`config.mk`:
```
export PLATFORM = asap7
export DESIGN_NAME = pulse_sync_hs
export DESIGN_NICKNAME = d
export VERILOG_FILES = /design/src/rtl/pulse_sync_pkg.sv /design/src/rtl/sync_chain.sv /design/src/rtl/pulse_sync_hs.sv
export SDC_FILE = /design/constraint.sdc
export NUM_CORES = 1
export LEC_CHECK = 0
export ABC_CLOCK_PERIOD_IN_PS = 205
export BUFFER_PORTS_ARGS = -buffer_cell BUFx2_ASAP7_75t_R
export CAP_MARGIN = 20
export CORE_UTILIZATION = 53
export CORNER = BC
export CTS_BUF_LIST = BUFx16f_ASAP7_75t_R
export DETAILED_ROUTE_END_ITERATION = 12
export PLACE_DENSITY = 0.81
export SLEW_MARGIN = 40
export SYNTH_ARGS = -nofsm -noshare
export SYNTH_HDL_FRONTEND = slang
export SYNTH_HIERARCHICAL = 1
export SYNTH_MINIMUM_KEEP_SIZE = 0
export SYNTH_SLANG_ARGS = --single-unit
```
`constraint.sdc`:
```
# times in ps, capacitances in fF
create_clock -name clk -period 205 [get_ports clk]
set_input_delay 20.5 -clock clk [delete_from_list [all_inputs] [get_ports clk]]
set_output_delay 20.5 -clock clk [all_outputs]
set_load 2 [all_outputs]
```
`src/rtl/pulse_sync_pkg.sv`:
```
// Purpose: shared constants and types for the strobe-qualified capture synchronizer.
// Latency: n/a (declarations only).
// Backpressure: n/a.
package pulse_sync_pkg;

    // Event detector modes selected by the MODE parameter.
    localparam int MODE_LEVEL  = 0;
    localparam int MODE_RISE   = 1;
    localparam int MODE_TOGGLE = 2;

    // Capture FSM encoding.
    typedef enum logic {
        ST_IDLE  = 1'b0,
        ST_GUARD = 1'b1
    } state_t;

    // Width of the guard down-counter.
    // The counter must hold GUARD_CYC itself. It is kept at least one bit
    // wide so that the no-guard build still has a legal vector.
    function automatic int guard_cnt_width(input int guard_cyc);
        return (guard_cyc > 0) ? $clog2(guard_cyc + 1) : 1;
    endfunction

    // True for the three legal event modes.
    function automatic bit mode_is_legal(input int mode);
        return (mode == MODE_LEVEL) || (mode == MODE_RISE) || (mode == MODE_TOGGLE);
    endfunction

endpackage

```
`src/rtl/sync_chain.sv`:
```
// Purpose: reset-to-zero flop chain that brings asynchronous inputs into the clk domain.
// Latency: SYNC_STAGES enabled cycles from d to q.
// Backpressure: none; the chain freezes while ena is low.
module sync_chain
    import pulse_sync_pkg::*;
#(
    parameter int SYNC_STAGES = 2,
    parameter int WIDTH       = 1
) (
    input  logic             clk,
    input  logic             rst_n,
    input  logic             ena,
    input  logic [WIDTH-1:0] d,
    output logic [WIDTH-1:0] q
);

    // Stage 0 is the metastability-exposed flop; the last stage is the only one read.
    logic [SYNC_STAGES-1:0][WIDTH-1:0] r_sync;

    // Shift the input through the chain on every enabled cycle.
    always_ff @(posedge clk) begin
        if (!rst_n) begin
            r_sync <= '0;
        end else if (ena) begin
            r_sync <= {r_sync[SYNC_STAGES-2:0], d};
        end
    end

    assign q = r_sync[SYNC_STAGES-1];

endmodule

```
`src/rtl/pulse_sync_hs.sv`:
```
// Purpose: synchronize an async strobe, turn it into capture events and latch data_in with valid/ack handshake.
// Latency: capture at the SYNC_STAGES-th edge after stb is first sampled high; valid/data_out one cycle later.
// Backpressure: none; events arriving during the guard window are dropped and flagged in sticky overrun.
module pulse_sync_hs
    import pulse_sync_pkg::*;
#(
    parameter int N           = 8,
    parameter int SYNC_STAGES = 2,
    parameter int MODE        = 1,
    parameter int GUARD_CYC   = 4,
    parameter int CW          = 8
) (
    input  logic          clk,
    input  logic          rst_n,
    input  logic          ena,
    input  logic          stb,
    input  logic [N-1:0]  data_in,
    input  logic          clr_ovr,
    output logic [N-1:0]  data_out,
    output logic          valid,
    output logic          ack,
    output logic          busy,
    output logic          overrun,
    output logic [CW-1:0] cap_cnt
);

    localparam int            GW         = guard_cnt_width(GUARD_CYC);
    localparam bit            USE_GUARD  = (GUARD_CYC > 0) && (MODE != MODE_LEVEL);
    localparam logic [GW-1:0] GUARD_LOAD = GW'(GUARD_CYC);

    // Reject unsupported configurations at elaboration time.
    generate
        if (!mode_is_legal(MODE)) begin : g_bad_mode
            $error("pulse_sync_hs: MODE must be 0 (LEVEL), 1 (RISE) or 2 (TOGGLE)");
        end
        if (SYNC_STAGES < 2) begin : g_bad_stages
            $error("pulse_sync_hs: SYNC_STAGES must be at least 2");
        end
        if (N < 1) begin : g_bad_width
            $error("pulse_sync_hs: N must be at least 1");
        end
    endgenerate

    logic          w_s;
    logic          w_event;
    logic          w_reject;
    logic          r_prev;
    state_t        r_state;
    logic [GW-1:0] r_gcnt;
    logic [N-1:0]  r_data;
    logic          r_valid;
    logic          r_ack;
    logic          r_busy;
    logic          r_ovr;
    logic [CW-1:0] r_cap_cnt;

    // Strobe synchronizer. The chain resets to 0, so a strobe already high
    // at reset release looks like a fresh edge to the RISE and TOGGLE detectors.
    sync_chain #(
        .SYNC_STAGES (SYNC_STAGES),
        .WIDTH       (1)
    ) u_sync (
        .clk   (clk),
        .rst_n (rst_n),
        .ena   (ena),
        .d     (stb),
        .q     (w_s)
    );

    // Mode-selected event detector on the synchronized strobe.
    always_comb begin
        w_event = 1'b0;
        case (MODE)
            MODE_LEVEL: w_event = w_s;
            MODE_RISE:  w_event = w_s & ~r_prev;
            default:    w_event = w_s ^ r_prev;
        endcase
    end

    // An event seen while the guard window is open is dropped.
    assign w_reject = w_event && (r_state == ST_GUARD);

    // Capture FSM. All outputs are registered here.
    // While disabled, everything holds except valid, which is cleared so a
    // pulse never lasts longer than one cycle.
    always_ff @(posedge clk) begin
        if (!rst_n) begin
            r_prev    <= 1'b0;
            r_state   <= ST_IDLE;
            r_gcnt    <= '0;
            r_data    <= '0;
            r_valid   <= 1'b0;
            r_ack     <= 1'b0;
            r_busy    <= 1'b0;
            r_cap_cnt <= '0;
        end else if (ena) begin
            r_prev  <= w_s;
            r_valid <= 1'b0;
            case (r_state)
                ST_IDLE: begin
                    if (w_event) begin
                        r_data    <= data_in;
                        r_valid   <= 1'b1;
                        r_ack     <= ~r_ack;
                        r_cap_cnt <= r_cap_cnt + CW'(1);
                        if (USE_GUARD) begin
                            r_state <= ST_GUARD;
                            r_gcnt  <= GUARD_LOAD;
                            r_busy  <= 1'b1;
                        end
                    end
                end
                ST_GUARD: begin
                    // Leaving on the step that takes the counter to zero
                    // gives exactly GUARD_CYC enabled cycles in GUARD.
                    if (r_gcnt <= GW'(1)) begin
                        r_state <= ST_IDLE;
                        r_gcnt  <= '0;
                        r_busy  <= 1'b0;
                    end else begin
                        r_gcnt <= r_gcnt - GW'(1);
                    end
                end
                default: begin
                    r_state <= ST_IDLE;
                    r_gcnt  <= '0;
                    r_busy  <= 1'b0;
                end
            endcase
        end else begin
            r_valid <= 1'b0;
        end
    end

    // Sticky overrun flag. A rejection in the same cycle as a clear wins.
    always_ff @(posedge clk) begin
        if (!rst_n) begin
            r_ovr <= 1'b0;
        end else if (ena) begin
            if (w_reject) begin
                r_ovr <= 1'b1;
            end else if (clr_ovr) begin
                r_ovr <= 1'b0;
            end
        end
    end

    assign data_out = r_data;
    assign valid    = r_valid;
    assign ack      = r_ack;
    assign busy     = r_busy;
    assign overrun  = r_ovr;
    assign cap_cnt  = r_cap_cnt;

endmodule

```
==> impl_metrics.json, run 1 <==
{
  "status": "complete, no violations",
  "setup_slack_ps": 27.32,
  "synth_nets": 143,
  "p_int_mw": 0.3680,
  "hold-worst-slack_ps": 12.82,
  "ys_warn_count": 33,
  "h-tree-depth": 1,
  "peakVddDrop_mv": 16.79,
  "ios": 33,
  "synthArstFlopShare": 0,
  "rsz0062_at_grt": "false",
  "cp.required_ps": 225,
  "gp_congestion": 0.4785,
  "synthFlopType": "DFFHQNx1",
  "dr.pass1.iters": 2,
  "skew_ps": 1.420,
  "drt-total-wl_um": 285,
  "synth-compound-area-share": 0.1546,
  "tritoncts": "built",
  "clkLatencyLatePin_ps": 29,
  "cts_resized": 0,
  "ys_top_cells_by_area": "DFFHQNx1 45%, OA211x2 8.0%, INVx1 6.0%, OA21x2 4.1%, AND2x2 4.0%",
  "nets": 180,
  "worst_pin_slew_ps": 65.10,
  "synth_area_per_cell_um2": 0.1342,
  "grt_pass1_vias": 1141,
  "power_frac_comb": 0.096,
  "synth_common_cells": "27 x DFFHQNx1, 24 x INVx1, 12 x OA211x2",
  "min_to": "data_out[6]",
  "power_density_nw_per_um2": 21030,
  "viasPerCell": 5.529,
  "cp-end-kind": "flip-flop",
  "die-area_um2": 59.88,
  "seq_area_frac_synth": 0.4511,
  "max_freq_ghz": 5.628,
  "setup_tns_ps": 0,
  "io_buffers": 32,
  "synth_comb_area_leader": "simple AND/OR/NAND/NOR gates",
  "finalHoldViolCount": 0,
  "nFillCells": 153,
  "finish.utilization": 0.7162,
  "grt_pass1_wl_um": 490,
  "crit_fanout": 10,
  "rrSetupSlack_ps": 27,
  "synth_fa_ha_area_frac": 0,
  "final.period_utilization": 0.8667,
  "fp.dieH_um": 7.738,
  "p_clk_frac": 0.444,
  "drv_cap": 0,
  "synth_xor_area_frac": 0.05764,
  "critPathLaunch": "u_sync/q",
  "syn2layout_area_growth_pct": 25.65,
  "yosys.area.top_type_share": 0.4511,
  "synth_area_um2": 17.45,
  "crit_path_start_kind": "flip-flop",
  "synth.largest_area_cell": "DFFHQNx1",
  "wl_per_cell_um": 1.383,
  "drtIter0Drc": 14,
  "clock-root-buffer": "BUFx16f",
  "syn_inst": 130,
  "finalMaxSlewViolations": 0,
  "r2r_cells": 5,
  "hold_path_class": "in2reg",
  "crit-reg2reg-launch": "u_sync/q",
  "start_util": 0.5700,
  "hp-start": "data_in[6]",
  "core-area_um2": 30.62,
  "netSwitchingPower_mw": 0.09322,
  "cts_setup_buffers": 0,
  "ant_nets": 0,
  "cts_buffer_depth": 2,
  "setup_viol": 0,
  "synth-simple-area-share": 0.2515,
  "sw_frac_of_total": 0.2021,
  "drive_gt1_frac": 0.5060,
  "pre_cts_ws_ps": 24.04,
  "critPathKind": "reg2reg",
  "reg2reg_to": "cap_cnt[6]",
  "die_x_um": 7.738,
  "grt_max_degree": 25,
  "yosysUniqueCellTypes": 24,
  "via_count": 1139,
  "fin_total_pwr_mw": 0.4612,
  "post-synth-top-count-cell": "DFFHQNx1",
  "path_clk_slew_ps": 9,
  "cts.sinks": 27,
  "ctsHoldBuffers": 0,
  "cellLeakagePower_nw": 14.52,
  "cts_buffers": 3,
  "num_rows": 20,
  "slew_headroom": 0.7966,
  "pwr-share-seq": 0.460,
  "synth-seq-cells": 27,
  "hold_depth": 2,
  "antenna_cells": 0,
  "min_period_ps": 177.7,
  "grt_use_total": 0.06324,
  "post-route-drc-count": 0,
  "critPathArrivalTime_ps": 198,
  "grt-ovfl-total": 0,
  "hpwlAfterDp_um": 224
}
-- cell type report --
cell class                 instances  area (um2)  share of cell area
tap                               40       1.166             0.05319
clock buffer                       3      0.9623             0.04388
inverter                          25       1.108             0.05053
multi-input combinational         74       8.092              0.3690
clock inverter                     1     0.04374            0.001995
timing repair buffer              36       2.683              0.1223
sequential                        27       7.873              0.3590
-- worst max path at each step --
stage            endpoint  slack (ps)  cells after the start
6_report       cap_cnt[6]          27                      5
5_1_grt        cap_cnt[4]          22                      5
4_1_cts        cap_cnt[6]          28                      5
3_5_place_dp   cap_cnt[6]          24                      5
3_3_place_gp   cap_cnt[6]          26                      5
2_1_floorplan  cap_cnt[4]          35                      5
-- critical path: stages, from the launching register on --
cell and delay [ps]:
DFFHQNx1 36, INVx2 11, AND4x1 49, AND4x2 39
XNOR2x1 17, AND2x4 15
-- registers in the layout, indices dropped and copies added, names as in the netlist --
register	cells
cap_cnt	8
data_out	8
r_gcnt	3
ack	1
busy	1
overrun	1
r_prev	1
r_state	1
u_sync/q	1
u_sync/r_sync	1
valid	1
-- routing by layer --
| layer | global-route usage | wire [um] | up-vias |
|---|---|---|---|
| M6 | 0 | 0 | 0 |
| M2 | 0.1411 | 107 | 561 |
| M7 | 0 | 0 | - |
| M4 | 0.02313 | 28 | 23 |
| M5 | 0.02647 | 18 | 0 |
| M3 | 0.1198 | 131 | 72 |
| M1 | - | - | 483 |
-- stage by stage --
| step | std cells | area, um2 |
|---|---|---|
| CTS | 206 | 21.93 |
| floorplan | 130 | 17.45 |
| global placement | 202 | 20.92 |
| detailed placement | 202 | 20.92 |
| global route | 206 | 21.93 |
| finish | 206 | 21.93 |
-- cells in the final DEF, fill, tap and decap left out, types with 4 or more instances in the layout --
cell type / Yosys / routed
OA211x2: 12 / 12
AND2x2: 8 / 8
BUFx3: 1 / 4
OA21x2: 7 / 7
AO21x1: 4 / 4
DFFHQNx1: 27 / 27
INVx1: 24 / 25
BUFx2: 2 / 32
NOR2x1: 5 / 5
NAND2x1: 6 / 6
OR2x2: 8 / 8
-- logic make-up (layout without fill, tap and decap cells) --
group	after synthesis	after routing
AOI/OAI and AO/OA	25	25
xor gates and xnor gates	6	6
buffers and inverters	29	65
DFF	27	27
and+or+nand+nor	43	43
-- power groups by stage --
| stage | clock (mW) | combinational, mW | sequential, mW |
|---|---|---|---|
| 4_1_cts | 0.206 | 0.0446 | 0.212 |
| 5_1_grt | 0.211 | 0.0466 | 0.212 |
| 3_5_place_dp | 0 | 0.0444 | 0.217 |
| 3_3_place_gp | 0 | 0.0441 | 0.217 |
| 6_report | 0.205 | 0.0442 | 0.212 |
| 2_1_floorplan | 0 | 0.0308 | 0.217 |
Power figures use the tool's default switching activity.
==> run 2, diff against run 1 <==
==> constraint.sdc (replaced) <==
# times in ps, capacitances in fF
create_clock -name clk -period 205 [get_ports clk]
set_input_delay 30.75 -clock clk [delete_from_list [all_inputs] [get_ports clk]]
set_output_delay 30.75 -clock clk [all_outputs]
set_load 2 [all_outputs]
==> run 2 against run 1 <==
Net effect:
- non-clock buffer count rose by 1
- power is 0.80% higher
- sequential share of layout area decreased by 0.17 points
- largest power group unchanged
- global-route usage grew 0.086 points
==> impl_metrics.json, run 2 (synthesized netlist as in run 1, its figures left out) <==
{
  "dr.pass1.iters": 2,
  "min_period_ps": 178.3,
  "fp.dieH_um": 7.738,
  "finalMaxSlewViolations": 0,
  "cp.required_ps": 225,
  "drive_gt1_frac": 0.5150,
  "hold-worst-slack_ps": 21.05,
  "hold_path_class": "in2reg",
  "grt_use_total": 0.06410,
  "crit_path_start_kind": "flip-flop",
  "drtIter0Drc": 13,
  "critPathArrivalTime_ps": 199,
  "final_cell_mix": "32 x BUFx2, 27 x DFFHQNx1, 24 x INVx1",
  "fin_total_pwr_mw": 0.4649,
  "rsz0062_at_grt": "false",
  "wl_per_cell_um": 1.401,
  "cts.sinks": 27,
  "skew_ps": 1.554,
  "clock-root-buffer": "BUFx16f",
  "peakVddDrop_mv": 17.41,
  "die-area_um2": 59.88,
  "ant_nets": 0,
  "grt_pass1_vias": 1159,
  "fin_cells": 207,
  "grt-ovfl-total": 0,
  "h-tree-depth": 1,
  "post-route-drc-count": 0,
  "critPathKind": "reg2reg",
  "hpwlAfterDp_um": 217.7,
  "setup_slack_ps": 26.72,
  "cts_buffer_depth": 2,
  "ios": 33,
  "rrSetupSlack_ps": 27,
  "tritoncts": "built",
  "antenna_cells": 0,
  "grt_max_degree": 19,
  "core-area_um2": 30.62,
  "cts_buffers": 3,
  "clkLatencyLatePin_ps": 29,
  "start_util": 0.5700,
  "nets": 181,
  "num_rows": 20,
  "path_clk_slew_ps": 10,
  "cellLeakagePower_nw": 14.60,
  "worst_pin_slew_ps": 65.17,
  "pre_cts_ws_ps": 24.29,
  "cp-end-kind": "flip-flop",
  "finalHoldViolCount": 0,
  "slew_headroom": 0.7963,
  "drv_cap": 0,
  "setup_tns_ps": 0,
  "cts_setup_buffers": 0,
  "crit_fanout": 10,
  "setup_viol": 0,
  "mostFrequentLayoutCell": "BUFx2",
  "gp_congestion": 0.4723,
  "grt_pass1_wl_um": 499,
  "via_count": 1173,
  "viasPerCell": 5.667,
  "place_inst": 203,
  "syn2layout_area_growth_pct": 26.23,
  "cts_resized": 0,
  "power_density_nw_per_um2": 21100,
  "max_freq_ghz": 5.609,
  "drt-total-wl_um": 290,
  "ctsHoldBuffers": 0,
  "io_buffers": 32,
  "final.period_utilization": 0.8696,
  "die_x_um": 7.738,
  "status": "complete, no violations"
}
## run 2: cell count changes in the layout (fill, tap and decap cells not counted)
cell,previous run,this run
BUFx3,4,5
INVx2,1,2
INVx1,25,24
## run 2: cell type report
| class | count | area, um2 |
|---|---|---|
| clock buffer | 3 | 0.9623 |
| clock inverter | 1 | 0.05832 |
| timing repair buffer | 37 | 2.770 |
| multi-input combinational | 74 | 8.092 |
| inverter | 25 | 1.108 |
| sequential | 27 | 7.873 |
| tap | 40 | 1.166 |
| fill | 151 | 8.588 |
## run 2: through the flow
stage          utilization  area (um2)
3_3_place_gp        0.6862       21.01
4_1_cts             0.7195       22.03
5_1_grt             0.7195       22.03
2_1_floorplan            -       17.45
6_report            0.7195       22.03
3_5_place_dp        0.6862       21.01
## run 2: metal layers
layer,GRT usage,part of all wire,routed length (um),vias up
M7,0,0,0,-
M6,0,0,0,0
M5,0.02647,0.059,17,0
M4,0.01472,0.055,16,22
M3,0.1331,0.49,141,52
M2,0.1374,0.40,115,612
M1,-,-,-,487
## run 2: worst max-delay path: stages (launching register included)
cell and delay [ps]:
DFFHQNx1 37, INVx2 11, AND4x1 49, AND4x2 39
XNOR2x1 17, AND2x4 15
## run 2: path summary, 6_finish.rpt
| path | from | to | depth (start not counted) |
|---|---|---|---|
| hold reg to reg | busy | busy | 2 |
| hold / removal | rst_n | r_state | 2 |
| setup / recovery | u_sync/q | cap_cnt[6] | 5 |
| setup reg to reg | u_sync/q | cap_cnt[6] | 5 |
## run 2: where the power goes
part	switching (mW)	internal, mW
sequential	0.00349	0.208
clock	0.0723	0.136
combinational	0.0206	0.0246
==> run 3, diff against run 2 <==
--- a/config.mk
+++ b/config.mk
@@ -10,7 +10,6 @@
 export CAP_MARGIN = 20
 export CORE_UTILIZATION = 53
 export CORNER = BC
-export CTS_BUF_LIST = BUFx16f_ASAP7_75t_R
 export DETAILED_ROUTE_END_ITERATION = 12
 export PLACE_DENSITY = 0.81
 export SLEW_MARGIN = 40
==> run 3 against run 2 <==
Net effect:
- routed wire length fell by 3.4%
- flip-flop and latch count stayed put
- worst hold slack lost 12 ps
- highest routed layer unchanged
- core utilization is 1.9 points lower
==> impl_metrics.json, run 3 (synthesized netlist as in run 1, its figures left out) <==
{
  "cts.sinks": 27,
  "clock-root-buffer": "BUFx2",
  "hold_path_class": "in2reg",
  "drtIter0Drc": 10,
  "num_rows": 20,
  "die-area_um2": 59.88,
  "ios": 33,
  "rrSetupSlack_ps": 22,
  "clkLatencyLatePin_ps": 38,
  "max_freq_ghz": 5.473,
  "nets": 181,
  "cts_setup_buffers": 0,
  "h-tree-depth": 1,
  "core-area_um2": 30.62,
  "setup_viol": 0,
  "die_x_um": 7.738,
  "path_clk_slew_ps": 33,
  "cts_buffer_depth": 2,
  "critPathArrivalTime_ps": 213,
  "io_buffers": 32,
  "antenna_cells": 0,
  "r2r_cells": 5,
  "start_util": 0.5700,
  "via_count": 1159,
  "wl_per_cell_um": 1.353,
  "drv_cap": 0,
  "ant_nets": 0,
  "final.period_utilization": 0.8913,
  "min_period_ps": 182.7,
  "syn2layout_area_growth_pct": 22.98,
  "crit_fanout": 10,
  "viasPerCell": 5.599,
  "setup_tns_ps": 0,
  "critPathSlowestCell": "AND4x1",
  "grt_use_total": 0.06275,
  "slowest_delay_ps": 49,
  "finalMaxSlewViolations": 0,
  "final_cell_mix": "35 x BUFx2, 27 x DFFHQNx1, 24 x INVx1",
  "final_area_um2": 21.46,
  "min_to": "r_state",
  "cts_buffers": 3,
  "gp_congestion": 0.4723,
  "ctsHoldBuffers": 0,
  "path_cells": "INVx2 > AND4x1 > AND4x2 > XNOR2x1 > AND2x4",
  "critPathKind": "reg2reg",
  "cellLeakagePower_nw": 13.94,
  "hp-start": "rst_n",
  "dpl_cell_area_um2": 21.01,
  "mostFrequentLayoutCell": "BUFx2",
  "cp.required_ps": 236,
  "crit-reg2reg-launch": "u_sync/q",
  "drt-total-wl_um": 280,
  "critical_path.top_delay_family": "simple AND/OR/NAND/NOR gates",
  "grt-ovfl-total": 0,
  "fp.dieH_um": 7.738,
  "cp-end-kind": "flip-flop",
  "grt_pass1_wl_um": 484,
  "post-route-drc-count": 0,
  "reg2reg_to": "cap_cnt[6]",
  "finalHoldViolCount": 0,
  "grt_max_degree": 19,
  "peakVddDrop_mv": 13.47,
  "dr.pass1.iters": 3,
  "tritoncts": "built",
  "grt_pass1_vias": 1147,
  "cts_resized": 0,
  "critPathLaunch": "u_sync/q",
  "power_density_nw_per_um2": 17180,
  "hpwlAfterDp_um": 217.7,
  "slew_headroom": 0.7967,
  "rsz0062_at_grt": "false",
  "crit_path_start_kind": "flip-flop",
  "skew_ps": 2.971,
  "worst_pin_slew_ps": 65.06,
  "critPathBufInv": 1,
  "drive_gt1_frac": 0.5150,
  "hold_depth": 2,
  "status": "complete, no violations"
}
run 3: through the flow:
stage                     utilization  hold WS [ps]  std cells  setup slack, ps  power [mW]
after floorplan                     -         30.98        130            35.12      0.2481
after global placement         0.6862         45.46        203            26.01      0.2620
after detailed placement       0.6862         45.64        203            24.29      0.2624
after CTS                      0.7010         8.189        207            24.05      0.3702
after global routing           0.7010         8.152        207            18.64      0.3762
final                          0.7010         8.692        207            22.27      0.3687
run 3: area by class of cell:
cell class              instances  area, um2
clock buffers                   4     0.4520
fillers                       162      9.156
inverters                      25      1.108
multi-input cells              74      8.092
flip-flops and latches         27      7.873
well taps                      40      1.166
repair buffers                 37      2.770
run 3: routing by layer:
layer | GRT usage | wire [um]
M2 | 0.1335 | 112
M5 | 0.03362 | 18
M4 | 0.01682 | 14
M6 | 0 | 0
M7 | 0 | 0
M3 | 0.1235 | 135
run 3: worst max-delay path by stage:
stage            endpoint  slack [ps]  cells past startpoint
3_5_place_dp   cap_cnt[6]          24                      5
5_1_grt        cap_cnt[6]          19                      5
4_1_cts        cap_cnt[6]          24                      5
2_1_floorplan  cap_cnt[4]          35                      5
3_3_place_gp   cap_cnt[6]          26                      5
6_report       cap_cnt[6]          22                      5
run 3: power breakdown:
part	internal (mW)	switching, mW
Clock	0.0534	0.0607
Combinational	0.0246	0.0204
Sequential	0.206	0.00347
